### src/rtl/send_pkg.sv
// Shared types and width helpers for the multilane send controller.
// Imported by the FIFO and the top-level serialiser.
package send_pkg;

    typedef enum logic {
        ST_IDLE  = 1'b0,
        ST_SHIFT = 1'b1
    } state_e;

    localparam int unsigned MIN_WORD_W = 2;
    localparam int unsigned MIN_DEPTH  = 2;

    // Counter width that stays legal when the range collapses to one value.
    function automatic int unsigned cw(input int unsigned n);
        return (n > 1) ? $clog2(n) : 1;
    endfunction

endpackage

### src/rtl/send_fifo.sv
// Synchronous FIFO with first-word-fall-through head.
// Level is one bit wider than the pointers so full and empty differ.
module send_fifo
    import send_pkg::*;
#(
    parameter int unsigned W     = 8,
    parameter int unsigned DEPTH = 4
) (
    input  logic                     clk,
    input  logic                     rst,
    input  logic                     push_i,
    input  logic [W-1:0]             data_i,
    input  logic                     pop_i,
    output logic [W-1:0]             head_o,
    output logic                     empty_o,
    output logic                     full_o,
    output logic [$clog2(DEPTH):0]   level_o
);

    localparam int unsigned AW = $clog2(DEPTH);

    logic [W-1:0]  mem_q [DEPTH];
    logic [AW-1:0] wr_q;
    logic [AW-1:0] rd_q;
    logic [AW:0]   level_q;
    logic          do_push;
    logic          do_pop;

    assign full_o  = (level_q == (AW+1)'(DEPTH));
    assign empty_o = (level_q == '0);
    assign level_o = level_q;
    assign head_o  = mem_q[rd_q];
    assign do_push = push_i && !full_o;
    assign do_pop  = pop_i && !empty_o;

    always_ff @(posedge clk) begin
        if (do_push) begin
            mem_q[wr_q] <= data_i;
        end
    end

    always_ff @(posedge clk or posedge rst) begin
        if (rst) begin
            wr_q    <= '0;
            rd_q    <= '0;
            level_q <= '0;
        end else begin
            if (do_push) begin
                wr_q <= wr_q + 1'b1;
            end
            if (do_pop) begin
                rd_q <= rd_q + 1'b1;
            end
            unique case ({do_push, do_pop})
                2'b10:   level_q <= level_q + 1'b1;
                2'b01:   level_q <= level_q - 1'b1;
                default: level_q <= level_q;
            endcase
        end
    end

endmodule

### src/rtl/multilane_send_controller.sv
// Multi-lane word serialiser with forwarded-clock gate and frame sync.
// Words stream back-to-back from the input FIFO with no idle gap.
module multilane_send_controller
    import send_pkg::*;
#(
    parameter int unsigned WORD_W      = 8,
    parameter int unsigned LANES       = 1,
    parameter int unsigned FIFO_DEPTH  = 4,
    parameter int unsigned SYNC_PERIOD = 4,
    parameter bit          MSB_FIRST   = 1'b1
) (
    input  logic                          clk,
    input  logic                          rst,
    input  logic                          s_valid,
    output logic                          s_ready,
    input  logic [WORD_W*LANES-1:0]       s_data,
    output logic [LANES-1:0]              data_out,
    output logic                          clk_en,
    output logic                          sync_out,
    output logic                          busy,
    output logic [$clog2(FIFO_DEPTH):0]   fifo_level
);

    localparam int unsigned NB  = WORD_W * LANES;
    localparam int unsigned BCW = cw(WORD_W);
    localparam int unsigned SCW = cw(SYNC_PERIOD);

    if (WORD_W < MIN_WORD_W) begin : g_chk_word
        $error("WORD_W must be >= 2");
    end
    if (LANES < 1) begin : g_chk_lanes
        $error("LANES must be >= 1");
    end
    if (FIFO_DEPTH < MIN_DEPTH || (FIFO_DEPTH & (FIFO_DEPTH - 1)) != 0) begin : g_chk_depth
        $error("FIFO_DEPTH must be a power of 2 and >= 2");
    end
    if (SYNC_PERIOD < 1) begin : g_chk_sync
        $error("SYNC_PERIOD must be >= 1");
    end

    state_e         state_q, state_d;
    logic [BCW-1:0] bit_cnt_q, bit_cnt_d;
    logic [SCW-1:0] sync_cnt_q, sync_cnt_d;
    logic           sync_q, sync_d;
    logic           load, shift, clear, pop;
    logic           word_sync;
    logic           fifo_empty, fifo_full;
    logic [NB-1:0]  fifo_head;

    send_fifo #(
        .W     (NB),
        .DEPTH (FIFO_DEPTH)
    ) u_fifo (
        .clk     (clk),
        .rst     (rst),
        .push_i  (s_valid),
        .data_i  (s_data),
        .pop_i   (pop),
        .head_o  (fifo_head),
        .empty_o (fifo_empty),
        .full_o  (fifo_full),
        .level_o (fifo_level)
    );

    assign s_ready   = !fifo_full;
    assign clk_en    = (state_q == ST_SHIFT);
    assign sync_out  = sync_q;
    assign busy      = (state_q == ST_SHIFT) || (fifo_level != '0);
    assign word_sync = (sync_cnt_q == SCW'(SYNC_PERIOD - 1));

    always_comb begin
        state_d    = state_q;
        bit_cnt_d  = bit_cnt_q;
        sync_cnt_d = sync_cnt_q;
        sync_d     = 1'b0;
        load       = 1'b0;
        shift      = 1'b0;
        clear      = 1'b0;
        pop        = 1'b0;
        unique case (state_q)
            ST_IDLE: begin
                if (!fifo_empty) begin
                    pop       = 1'b1;
                    load      = 1'b1;
                    bit_cnt_d = BCW'(WORD_W - 1);
                    state_d   = ST_SHIFT;
                end
            end
            ST_SHIFT: begin
                if (bit_cnt_q != '0) begin
                    shift     = 1'b1;
                    bit_cnt_d = bit_cnt_q - 1'b1;
                    // Last bit goes out on this edge: count the word.
                    if (bit_cnt_q == BCW'(1)) begin
                        sync_d     = word_sync;
                        sync_cnt_d = word_sync ? '0 : sync_cnt_q + 1'b1;
                    end
                end else if (!fifo_empty) begin
                    pop       = 1'b1;
                    load      = 1'b1;
                    bit_cnt_d = BCW'(WORD_W - 1);
                end else begin
                    clear   = 1'b1;
                    state_d = ST_IDLE;
                end
            end
            default: state_d = ST_IDLE;
        endcase
    end

    always_ff @(posedge clk or posedge rst) begin
        if (rst) begin
            state_q    <= ST_IDLE;
            bit_cnt_q  <= '0;
            sync_cnt_q <= '0;
            sync_q     <= 1'b0;
        end else begin
            state_q    <= state_d;
            bit_cnt_q  <= bit_cnt_d;
            sync_cnt_q <= sync_cnt_d;
            sync_q     <= sync_d;
        end
    end

    for (genvar k = 0; k < LANES; k++) begin : g_lane
        logic [WORD_W-1:0] word;
        logic [WORD_W-1:0] sh_q;
        logic              bit_q;

        assign word        = fifo_head[k*WORD_W +: WORD_W];
        assign data_out[k] = bit_q;

        always_ff @(posedge clk or posedge rst) begin
            if (rst) begin
                sh_q  <= '0;
                bit_q <= 1'b0;
            end else if (load) begin
                if (MSB_FIRST) begin
                    bit_q <= word[WORD_W-1];
                    sh_q  <= {word[WORD_W-2:0], 1'b0};
                end else begin
                    bit_q <= word[0];
                    sh_q  <= {1'b0, word[WORD_W-1:1]};
                end
            end else if (shift) begin
                if (MSB_FIRST) begin
                    bit_q <= sh_q[WORD_W-1];
                    sh_q  <= {sh_q[WORD_W-2:0], 1'b0};
                end else begin
                    bit_q <= sh_q[0];
                    sh_q  <= {1'b0, sh_q[WORD_W-1:1]};
                end
            end else if (clear) begin
                bit_q <= 1'b0;
            end
        end
    end

endmodule
### config.mk
export PLATFORM = asap7
export DESIGN_NAME = multilane_send_controller
export DESIGN_NICKNAME = d
export VERILOG_FILES = /design/src/rtl/send_pkg.sv /design/src/rtl/send_fifo.sv /design/src/rtl/multilane_send_controller.sv
export SDC_FILE = /design/constraint.sdc
export NUM_CORES = 1
export LEC_CHECK = 0
export BUFFER_PORTS_ARGS = -buffer_cell BUFx4_ASAP7_75t_R
export CAP_MARGIN = 40
export CORE_MARGIN = 0.5
export CORE_UTILIZATION = 65
export CORNER = TC
export DETAILED_ROUTE_END_ITERATION = 8
export HOLD_SLACK_MARGIN = 3.0
export PLACE_DENSITY = 0.86
export SYNTH_ARGS = -nofsm -noshare
export SYNTH_HDL_FRONTEND = slang
export SYNTH_HIERARCHICAL = 1
export SYNTH_MINIMUM_KEEP_SIZE = 0
export SYNTH_SLANG_ARGS = --single-unit
### constraint.sdc
# times in ps, capacitances in fF
create_clock -name clk -period 650 [get_ports clk]
set_input_delay 32.5 -clock clk [delete_from_list [all_inputs] [get_ports clk]]
set_output_delay 32.5 -clock clk [all_outputs]
set_load 1 [all_outputs]
==> flow_metrics.tcl, run 1 <==
set metrics [dict create \
    netlist.top_cell.by_area "DFFHQNx1_ASAP7_75t_R" \
    globalRoute.busiestLayer "M2" \
    grt_util_all_layers_pct 10.5 \
    groute.layer.m4.usage_pct 2.26 \
    cts_repair_resize_count 0 \
    wire_per_inst_um 1.60 \
    grt_use_m3_pct 21.7 \
    dpl.hpwl_um 457 \
    timing_worst_slew_pin_value_ps 174 \
    synth.yosys.warnings 33 \
    preCtsSetupSlack_ps 295 \
    portion_of_synthesized_cell_area_occupied_by_the_leading_cell_type_pct 22.9 \
    core_sq_um 61.3 \
    layout-area-overhead-vs-synth_pct 10.9 \
    dpl.cell_count 378 \
    register_area_share_after_synthesis_pct 43.5 \
    register_area_sq_um 17.7 \
    status "finished clean" \
    worstHoldPathType "in2reg" \
    maxClockFrequency_ghz 2.78 \
    die_width_um 8.91 \
    dieArea_sq_um 79.4 \
    detailedRoute.firstIterationViolations 46 \
    shortest_clock_period_the_worst_path_allows_after_layout_ps 359 \
    vias 2540 \
    layout-drive-gt1-share_pct 36.4 \
    crit_arrival_ps 418 \
    finish.utilization_pct 73.6 \
    cts_max_level 2 \
    irDropWorstVdd_mv 3.38 \
    via_per_inst 6.41 \
    m2_usage_pct 25.0 \
    power_w 0.000564 \
    first_pass_iters 3 \
    starting_density_of_the_core_pct 66.3 \
    post_route_wl_um 634 \
    synth-async-reset-ratio_pct 40.7 \
    maximum_number_of_pins_on_one_net_before_global_route_repair 22 \
    report.final.hold_viol_count 0 \
    grt-ovfl-total 0 \
    dieHeight_um 8.91 \
    critical_path_startpoint_category "register" \
    postSynthRegisterBits 54 \
    max_cap_viol_count 0 \
    num-nets-final 348 \
    core.rowCount 29 \
    cp_max_fo 21 \
    cts_tree "done" \
    worst_setup_hold_path_clk_slew_ps 50 \
    cellPowerDensity_mw_per_mm2 12500 \
    totalNegativeSetupSlack_ps 0 \
    cts.root.buffer_cell "BUFx2_ASAP7_75t_R" \
    end_kind "register" \
    number_of_buffers_inserted_during_clock_tree_synthesis 5 \
    post-route-drc-count 0 \
    setup_viol_count_final 0 \
    postRouteAntennaNets 0 \
    grt_pass1_vias 2323 \
    final-max-slew-violation-count 0 \
    synth_top_cells_by_count "40 x NAND2x1_ASAP7_75t_R, 38 x INVx1_ASAP7_75t_R, 32 x DFFHQNx1_ASAP7_75t_R" \
    power.static_leakage_nw 33.5 \
    cts_max_path_buffers 2 \
    io_buffer_count 18 \
    antenna_cells_inserted 0 \
    routabilityCongestion 0.528 \
    path_class "reg2reg" \
    post_layout_nonfiller_instances 396 \
    cts_sinks 54 \
    io_pins 19 \
    synthMostInstantiatedCell "NAND2x1_ASAP7_75t_R" \
    post_synth_main_area_contributors "DFFHQNx1_ASAP7_75t_R 23%, DFFASRHQNx1_ASAP7_75t_R 21%, NAND2x1_ASAP7_75t_R 8.6%, OA21x2_ASAP7_75t_R 7.0%, AO21x1_ASAP7_75t_R 5.8%" \
    grt_setup_unrepaired "no" \
    netlist_instances 297 \
    slew-limit-headroom_pct 45.7 \
    synth.distinct_cells 34 \
    wire_length_of_the_first_global_routing_pass_um 1060 \
    synthFlopType "DFFHQNx1_ASAP7_75t_R" \
    multi_input_area_sq_um 19.2 \
    setup_ws_ps 291 \
    synth.avg_cell_area_sq_um 0.137 \
    clkLatencyLatePin_ps 60 \
    final.fill_count 311 \
    mapped_area_sq_um 40.7 \
    fin_worst_skew_ps 7.12 \
    period_share_pct 55.3 \
    cp.required_ps 709 \
]
repair_timing:
action / 4_1_cts / 5_1_grt
endpoints found under the setup margin: 0 / 0
setup buffers: 0 / 0
hold buffers: 10 / 0
hold endpoints to repair: 32 / 0
where the power goes:
group | internal, W | switching, W
Clock | 0.0000300 | 0.0000315
Combinational | 0.000159 | 0.000121
Sequential | 0.000177 | 0.0000448
cells in the final DEF (no fill, tap or decap), types with 15 or more instances in the layout:
| master | Yosys | layout |
|---|---|---|
| AO21x1_ASAP7_75t_R | 27 | 27 |
| DFFHQNx1_ASAP7_75t_R | 32 | 32 |
| TIEHIx1_ASAP7_75t_R | 2 | 22 |
| INVx1_ASAP7_75t_R | 38 | 38 |
| DFFASRHQNx1_ASAP7_75t_R | 22 | 22 |
| OA21x2_ASAP7_75t_R | 28 | 28 |
| NAND2x1_ASAP7_75t_R | 40 | 40 |
| AND3x1_ASAP7_75t_R | 20 | 20 |
| BUFx4_ASAP7_75t_R | 0 | 18 |
| BUFx2_ASAP7_75t_R | 5 | 15 |
worst paths after layout:
kind | from | to | slack (ps) | cells after the start
max | u_fifo/rd_q[0] | g_lane[0].sh_q[6] | 291 | 7
min | s_data[2] | u_fifo/mem_q[2][2] | 13 | 3
max reg2reg | u_fifo/rd_q[0] | g_lane[0].sh_q[6] | 291 | 7
min reg2reg | sync_cnt_q[1] | sync_out | 61 | 1
max in group asynchronous | rst | g_lane[0].sh_q[6] | 601 | 3
min in group asynchronous | rst | u_fifo/level_o[2] | 19 | 4
worst max-delay path, stage by stage (launching register included):
cell and delay [ps]:
DFFASRHQNx1_ASAP7_75t_R 137, BUFx3_ASAP7_75t_R 58, NAND2x1_ASAP7_75t_R 12, OA211x2_ASAP7_75t_R 36, AO21x1_ASAP7_75t_R 22, OR2x4_ASAP7_75t_R 30
OA211x2_ASAP7_75t_R 37, AO21x2_ASAP7_75t_R 25
flip-flops by register name, indices dropped and copies added (netlist names):
name,cells
bit_cnt_q,3
clk_en,1
data_out,1
g_lane.sh_q,7
sync_cnt_q,2
sync_out,1
u_fifo/level_o,3
u_fifo/mem_q,32
u_fifo/rd_q,2
u_fifo/wr_q,2
area by class of cell:
cell class / count / share of cell area (%)
Inverter: 40 / 4.04
Sequential cell: 54 / 39.2
Clock buffer: 7 / 2.23
Clock inverter: 1 / 0.129
Tie cell: 22 / 2.13
Multi-Input combinational cell: 185 / 42.6
Timing Repair Buffer: 29 / 5.88
Tap cell: 58 / 3.75
cells by family after synthesis:
family / synth area share, %
compound gates: 22.3
xor+xnor: 3.55
buf+inv: 9.04
flops: 43.5
other cells: 0.215
simple gates: 21.5
metal layers:
| metal | vias to the layer above | share of wire (%) | routed length, um |
|---|---|---|---|
| M5 | 0 | 1.4 | 9 |
| M6 | 0 | 0 | 0 |
| M3 | 115 | 51 | 325 |
| M2 | 1384 | 40 | 256 |
| M7 | - | 0 | 0 |
| M4 | 16 | 6.6 | 42 |
| M1 | 1025 | - | - |
metrics by stage:
step / instance area, sq um / hold slack (ps)
after floorplan: 41.5 / 26.1
after global placement: 43.3 / 56.2
after detailed placement: 43.3 / 56.1
after CTS: 45.1 / 12.5
after global routing: 45.1 / 10.3
final: 45.1 / 13.2
No activity file was read; power rests on OpenSTA's default activity.
==> run 2: changes to the inputs <==
- ABC_AREA: unset -> 1
- CORE_UTILIZATION: 65 -> 61
- PLACE_DENSITY: 0.86 -> 0.82
- clock period: 650 -> 375 ps (I/O delays scaled with it)
==> flow_metrics.tcl, run 2 <==
set metrics [dict create \
    status "finished clean" \
    layout.cells.most_common_list "49 x AO21x1_ASAP7_75t_R, 45 x INVx1_ASAP7_75t_R, 36 x NAND2x1_ASAP7_75t_R, 36 x OAI21x1_ASAP7_75t_R, 32 x DFFHQNx1_ASAP7_75t_R" \
    core_sq_um 66.0 \
    setup_ws_ps 68.4 \
    period_share_pct 81.8 \
    cp_max_fo 7 \
    post_route_wl_um 605 \
    grt_setup_unrepaired "no" \
    die_width_um 9.22 \
    cp.required_ps 425 \
    core.rowCount 30 \
    report.final.hold_viol_count 0 \
    post_layout_nonfiller_instances 413 \
    vias 2522 \
    cts_sinks 54 \
    via_per_inst 6.11 \
    dpl.hpwl_um 433 \
    synth.distinct_cells 28 \
    grt_pass1_vias 2454 \
    mostFrequentLayoutCell "AO21x1_ASAP7_75t_R" \
    preCtsSetupSlack_ps 73.6 \
    synth.yosys.warnings 33 \
    ff2ff_path_depth 6 \
    register_area_share_after_synthesis_pct 42.9 \
    io_buffer_count 18 \
    ff2ff_setup_slack_ps 68 \
    post-route-drc-count 0 \
    routabilityCongestion 0.567 \
    postSynthRegisterBits 54 \
    wire_per_inst_um 1.46 \
    worstHoldPathType "in2reg" \
    power_w 0.000969 \
    dieArea_sq_um 85.0 \
    grt_util_all_layers_pct 9.40 \
    cellPowerDensity_mw_per_mm2 20800 \
    irDropWorstVdd_mv 4.15 \
    largest_register_ff_count 32 \
    postRouteAntennaNets 0 \
    dieHeight_um 9.22 \
    cts_max_path_buffers 2 \
    finish.utilization_pct 70.7 \
    synthFlopType "DFFHQNx1_ASAP7_75t_R" \
    synth.avg_cell_area_sq_um 0.137 \
    clkLatencyLatePin_ps 60 \
    grt-ovfl-total 0 \
    netlist.top_cell.by_area "DFFHQNx1_ASAP7_75t_R" \
    post_synth_main_area_contributors "DFFHQNx1_ASAP7_75t_R 23%, DFFASRHQNx1_ASAP7_75t_R 20%, AO21x1_ASAP7_75t_R 10%, OAI21x1_ASAP7_75t_R 10%, NAND2x1_ASAP7_75t_R 7.6%" \
    path_class "reg2reg" \
    end_kind "register" \
    power.static_leakage_nw 32.8 \
    maximum_number_of_pins_on_one_net_before_global_route_repair 20 \
    largest_registers "u_fifo/mem_q x32, g_lane.sh_q x7" \
    portion_of_synthesized_cell_area_occupied_by_the_leading_cell_type_pct 22.7 \
    maxClockFrequency_ghz 3.26 \
    io_pins 19 \
    worstHoldPathCells 4 \
    crit_arrival_ps 356 \
    layout-area-overhead-vs-synth_pct 13.3 \
    antenna_cells_inserted 0 \
    netlist_instances 300 \
    cts_tree "done" \
    wire_length_of_the_first_global_routing_pass_um 1050 \
    critical_path_startpoint_category "register" \
    layout-drive-gt1-share_pct 21.2 \
    shortest_clock_period_the_worst_path_allows_after_layout_ps 307 \
    worst_setup_hold_path_clk_slew_ps 51 \
    synthMostInstantiatedCell "AO21x1_ASAP7_75t_R" \
    synth-async-reset-ratio_pct 40.7 \
    synth_top_cells_by_count "49 x AO21x1_ASAP7_75t_R, 45 x INVx1_ASAP7_75t_R, 36 x NAND2x1_ASAP7_75t_R, 36 x OAI21x1_ASAP7_75t_R, 32 x DFFHQNx1_ASAP7_75t_R" \
    max_flop_register "u_fifo/mem_q" \
    timing_worst_slew_pin_value_ps 124 \
    setup_viol_count_final 0 \
    number_of_buffers_inserted_during_clock_tree_synthesis 5 \
    totalNegativeSetupSlack_ps 0 \
    final-max-slew-violation-count 0 \
    cts_repair_resize_count 0 \
    cts_max_level 2 \
    mapped_area_sq_um 41.2 \
    max_cap_viol_count 0 \
    fin_worst_skew_ps 6.95 \
    starting_density_of_the_core_pct 62.4 \
    slew-limit-headroom_pct 61.1 \
    num-nets-final 363 \
    dpl.cell_count 392 \
    cts.root.buffer_cell "BUFx2_ASAP7_75t_R" \
    detailedRoute.firstIterationViolations 53 \
    first_pass_iters 3 \
]
[run 2: cell count changes after synthesis, sizes merged, moves of 8 or more]
cell,delta
INV,+8
OAI21,+35
AOI21,+16
OA21,-26
AO21,+21
AND2,-9
OA211,-13
AND3,-21
[run 2: kinds of logic after synthesis]
group / share of synthesized area (%)
other: 0.212
DFF: 42.9
buffers and inverters: 8.96
xor gates and xnor gates: 2.73
and+or+nand+nor: 17.9
AOI/OAI and AO/OA: 27.3
[run 2: power breakdown]
group	switching, W	internal [W]	leakage (nW)	total [W]
combinational	0.000280	0.000212	20.3	0.000492
clock	0.0000563	0.0000510	1.45	0.000107
sequential	0.0000665	0.000304	11.1	0.000370
[run 2: final cells by class]
cell class	count	area (sq um)
clock inverters	1	0.117
flip-flops and latches	54	17.7
inverters	48	2.14
tie cells	22	0.962
repair buffers	37	3.31
fillers	338	19.4
multi-input cells	184	19.7
clock buffers	7	0.977
well taps	60	1.75
[run 2: worst max-delay path, cell delays in order (launching register included)]
cell                     delay, ps
DFFASRHQNx1_ASAP7_75t_R         94
NAND2x2_ASAP7_75t_R             34
NOR2x1_ASAP7_75t_R              37
NOR3x2_ASAP7_75t_R              21
OAI21x1_ASAP7_75t_R             34
XNOR2x2_ASAP7_75t_R             40
XOR2x2_ASAP7_75t_R              34
[run 2: layer usage]
| layer | track usage [%] | routed length, um | vias to the layer above |
|---|---|---|---|
| M1 | - | - | 1044 |
| M3 | 20.4 | 332 | 89 |
| M2 | 20.7 | 227 | 1376 |
| M6 | 0 | 0 | 0 |
| M4 | 2.53 | 37 | 13 |
| M7 | 0 | 0 | - |
| M5 | 1.74 | 8 | 0 |
[run 2: what timing repair did]
item,in CTS,in global routing
hold buffers,13,0
setup buffers,0,0
hold endpoints to repair,56,0
[run 2: final timing paths]
kind / from / end
worst min register to register: g_lane[0].sh_q[1] / g_lane[0].sh_q[1]
worst max-delay path: u_fifo/level_o[1] / u_fifo/level_o[0]
min in group asynchronous: rst / u_fifo/level_o[2]
max in group asynchronous: rst / u_fifo/level_o[0]
worst min-delay path: s_data[3] / u_fifo/mem_q[1][3]
worst max register to register: u_fifo/level_o[1] / u_fifo/level_o[0]
[run 2: metrics by stage]
stage | area (sq um) | hold slack [ps]
detailed placement | 44.6 | 43.0
finish | 46.7 | 7.26
global route | 46.7 | 3.99
global placement | 44.6 | 41.9
CTS | 46.7 | 5.60
floorplan | 42.1 | 12.3
==> run 3: changes to the inputs <==
- clock period: 375 -> 300 ps (I/O delays scaled with it)
==> flow_metrics.tcl, run 3 (same netlist as run 2, synthesis figures left out) <==
set metrics [dict create \
    period_share_pct 91.6 \
    mostFrequentLayoutCell "AO21x1_ASAP7_75t_R" \
    finalHoldWorstSlack_ps 6.08 \
    dieArea_sq_um 85.0 \
    num-nets-final 371 \
    core.rowCount 30 \
    grt-ovfl-total 0 \
    preCtsSetupSlack_ps 25.8 \
    irDropWorstVdd_mv 5.69 \
    shortest_clock_period_the_worst_path_allows_after_layout_ps 275 \
    grt_setup_unrepaired "no" \
    worstHoldPathCells 4 \
    cts.root.buffer_cell "BUFx2_ASAP7_75t_R" \
    power_w 0.00122 \
    hold_path_startpoint "s_data[6]" \
    max_flop_register "u_fifo/mem_q" \
    worst_setup_hold_path_clk_slew_ps 48 \
    number_of_buffers_inserted_during_clock_tree_synthesis 5 \
    status "finished clean" \
    end_kind "register" \
    final-max-slew-violation-count 0 \
    via_per_inst 6.10 \
    io_pins 19 \
    critical_path_startpoint_category "register" \
    layout-drive-gt1-share_pct 23.0 \
    timing_worst_slew_pin_value_ps 127 \
    vias 2567 \
    wire_length_of_the_first_global_routing_pass_um 1060 \
    cp.required_ps 344 \
    cellPowerDensity_mw_per_mm2 25900 \
    cts_max_path_buffers 2 \
    setup_viol_count_final 0 \
    grt_pass1_vias 2426 \
    grt_util_all_layers_pct 9.47 \
    starting_density_of_the_core_pct 62.4 \
    ff2ff_path_depth 5 \
    dpl.hpwl_um 449 \
    worstHoldPathType "in2reg" \
    slew-limit-headroom_pct 60.3 \
    final.fill_count 338 \
    placed_area_sq_um 45.3 \
    path_class "reg2reg" \
    ff2ff_setup_slack_ps 25 \
    cp_max_fo 9 \
    rr_startpoint "clk_en" \
    largest_registers "u_fifo/mem_q x32, g_lane.sh_q x7" \
    post_route_wl_um 616 \
    report.final.hold_viol_count 0 \
    cts_tree "done" \
    largest_register_ff_count 32 \
    postLayoutCellArea_sq_um 47.2 \
    crit-reg2reg-capture "u_fifo/level_o[2]" \
    maxClockFrequency_ghz 3.64 \
    max_cap_viol_count 0 \
    first_pass_iters 3 \
    layout.cells.most_common_list "49 x AO21x1_ASAP7_75t_R, 45 x INVx1_ASAP7_75t_R, 36 x NAND2x1_ASAP7_75t_R, 36 x OAI21x1_ASAP7_75t_R, 32 x DFFHQNx1_ASAP7_75t_R" \
    power.static_leakage_nw 33.4 \
    detailedRoute.firstIterationViolations 30 \
    cts_max_level 2 \
    setup_ws_ps 25.1 \
    crit_arrival_ps 319 \
    core_sq_um 66.0 \
    wire_per_inst_um 1.46 \
    layout-area-overhead-vs-synth_pct 14.7 \
    totalNegativeSetupSlack_ps 0 \
    antenna_cells_inserted 0 \
    post-route-drc-count 0 \
    maximum_number_of_pins_on_one_net_before_global_route_repair 20 \
    dieHeight_um 9.22 \
    min_to "u_fifo/mem_q[2][6]" \
    fin_worst_skew_ps 7.50 \
    die_width_um 9.22 \
    io_buffer_count 18 \
    cts_sinks 54 \
    postRouteAntennaNets 0 \
    clkLatencyLatePin_ps 59 \
    routabilityCongestion 0.580 \
]
## run 3: cell types whose count changed in the layout (fill, tap and decap cells not counted)
cell | previous run | this run
BUFx2_ASAP7_75t_R | 18 | 20
BUFx8_ASAP7_75t_R | 1 | 0
INVx6_ASAP7_75t_R | 1 | 0
BUFx3_ASAP7_75t_R | 6 | 14
## run 3: final cells by class
class                      instances  area (sq um)  share of cell area (%)
multi-input combinational        184          19.7                    41.8
sequential                        54          17.7                    37.4
timing repair buffer              45          4.01                    8.49
inverter                          48          2.14                    4.54
tap                               60          1.75                    3.70
tie                               22         0.962                    2.04
clock buffer                       8         0.948                    2.01
## run 3: metal layers
metal,global-route usage (%),up-vias,wire length (um)
M1,-,1060,-
M2,21.1,1386,227
M3,20.5,108,336
M4,2.34,13,45
M5,1.79,0,7
M6,0,0,0
M7,0,-,0
## run 3: worst max-delay path, cell delays in order (launching register included)
cell and delay [ps]:
DFFASRHQNx1_ASAP7_75t_R 95, AOI21x1_ASAP7_75t_R 38, NOR3x2_ASAP7_75t_R 20, BUFx3_ASAP7_75t_R 33, OR5x2_ASAP7_75t_R 59, NAND2x1_ASAP7_75t_R 15
## run 3: worst max-delay path by stage
| stage | start | endpoint | slack (ps) | cells after the start |
|---|---|---|---|---|
| 2_1_floorplan | u_fifo/level_o[0] | u_fifo/level_o[0] | -15 | 7 |
| 3_3_place_gp | clk_en | u_fifo/level_o[2] | 33 | 5 |
| 3_5_place_dp | clk_en | u_fifo/level_o[2] | 26 | 5 |
| 4_1_cts | clk_en | u_fifo/level_o[2] | 24 | 5 |
| 5_1_grt | clk_en | u_fifo/level_o[2] | 16 | 5 |
| 6_report | clk_en | u_fifo/level_o[2] | 25 | 5 |
## run 3: power by group
part           internal (W)  switching [W]
combinational      0.000284       0.000366
sequential         0.000379      0.0000718
clock             0.0000565      0.0000649
total              0.000720       0.000503
## run 3: through the flow
| step | instances | util, % |
|---|---|---|
| 4_1_cts | 421 | 71.5 |
| 3_5_place_dp | 400 | 68.6 |
| 6_report | 421 | 71.5 |
| 5_1_grt | 421 | 71.5 |
| 2_1_floorplan | 320 | - |
| 3_3_place_gp | 400 | 68.6 |
## run 3: what timing repair did
action | 4_1_cts | 5_1_grt
gates resized for setup | 0 | 0
setup buffers | 0 | 0
hold buffers | 13 | 0
hold endpoints to repair | 55 | 0
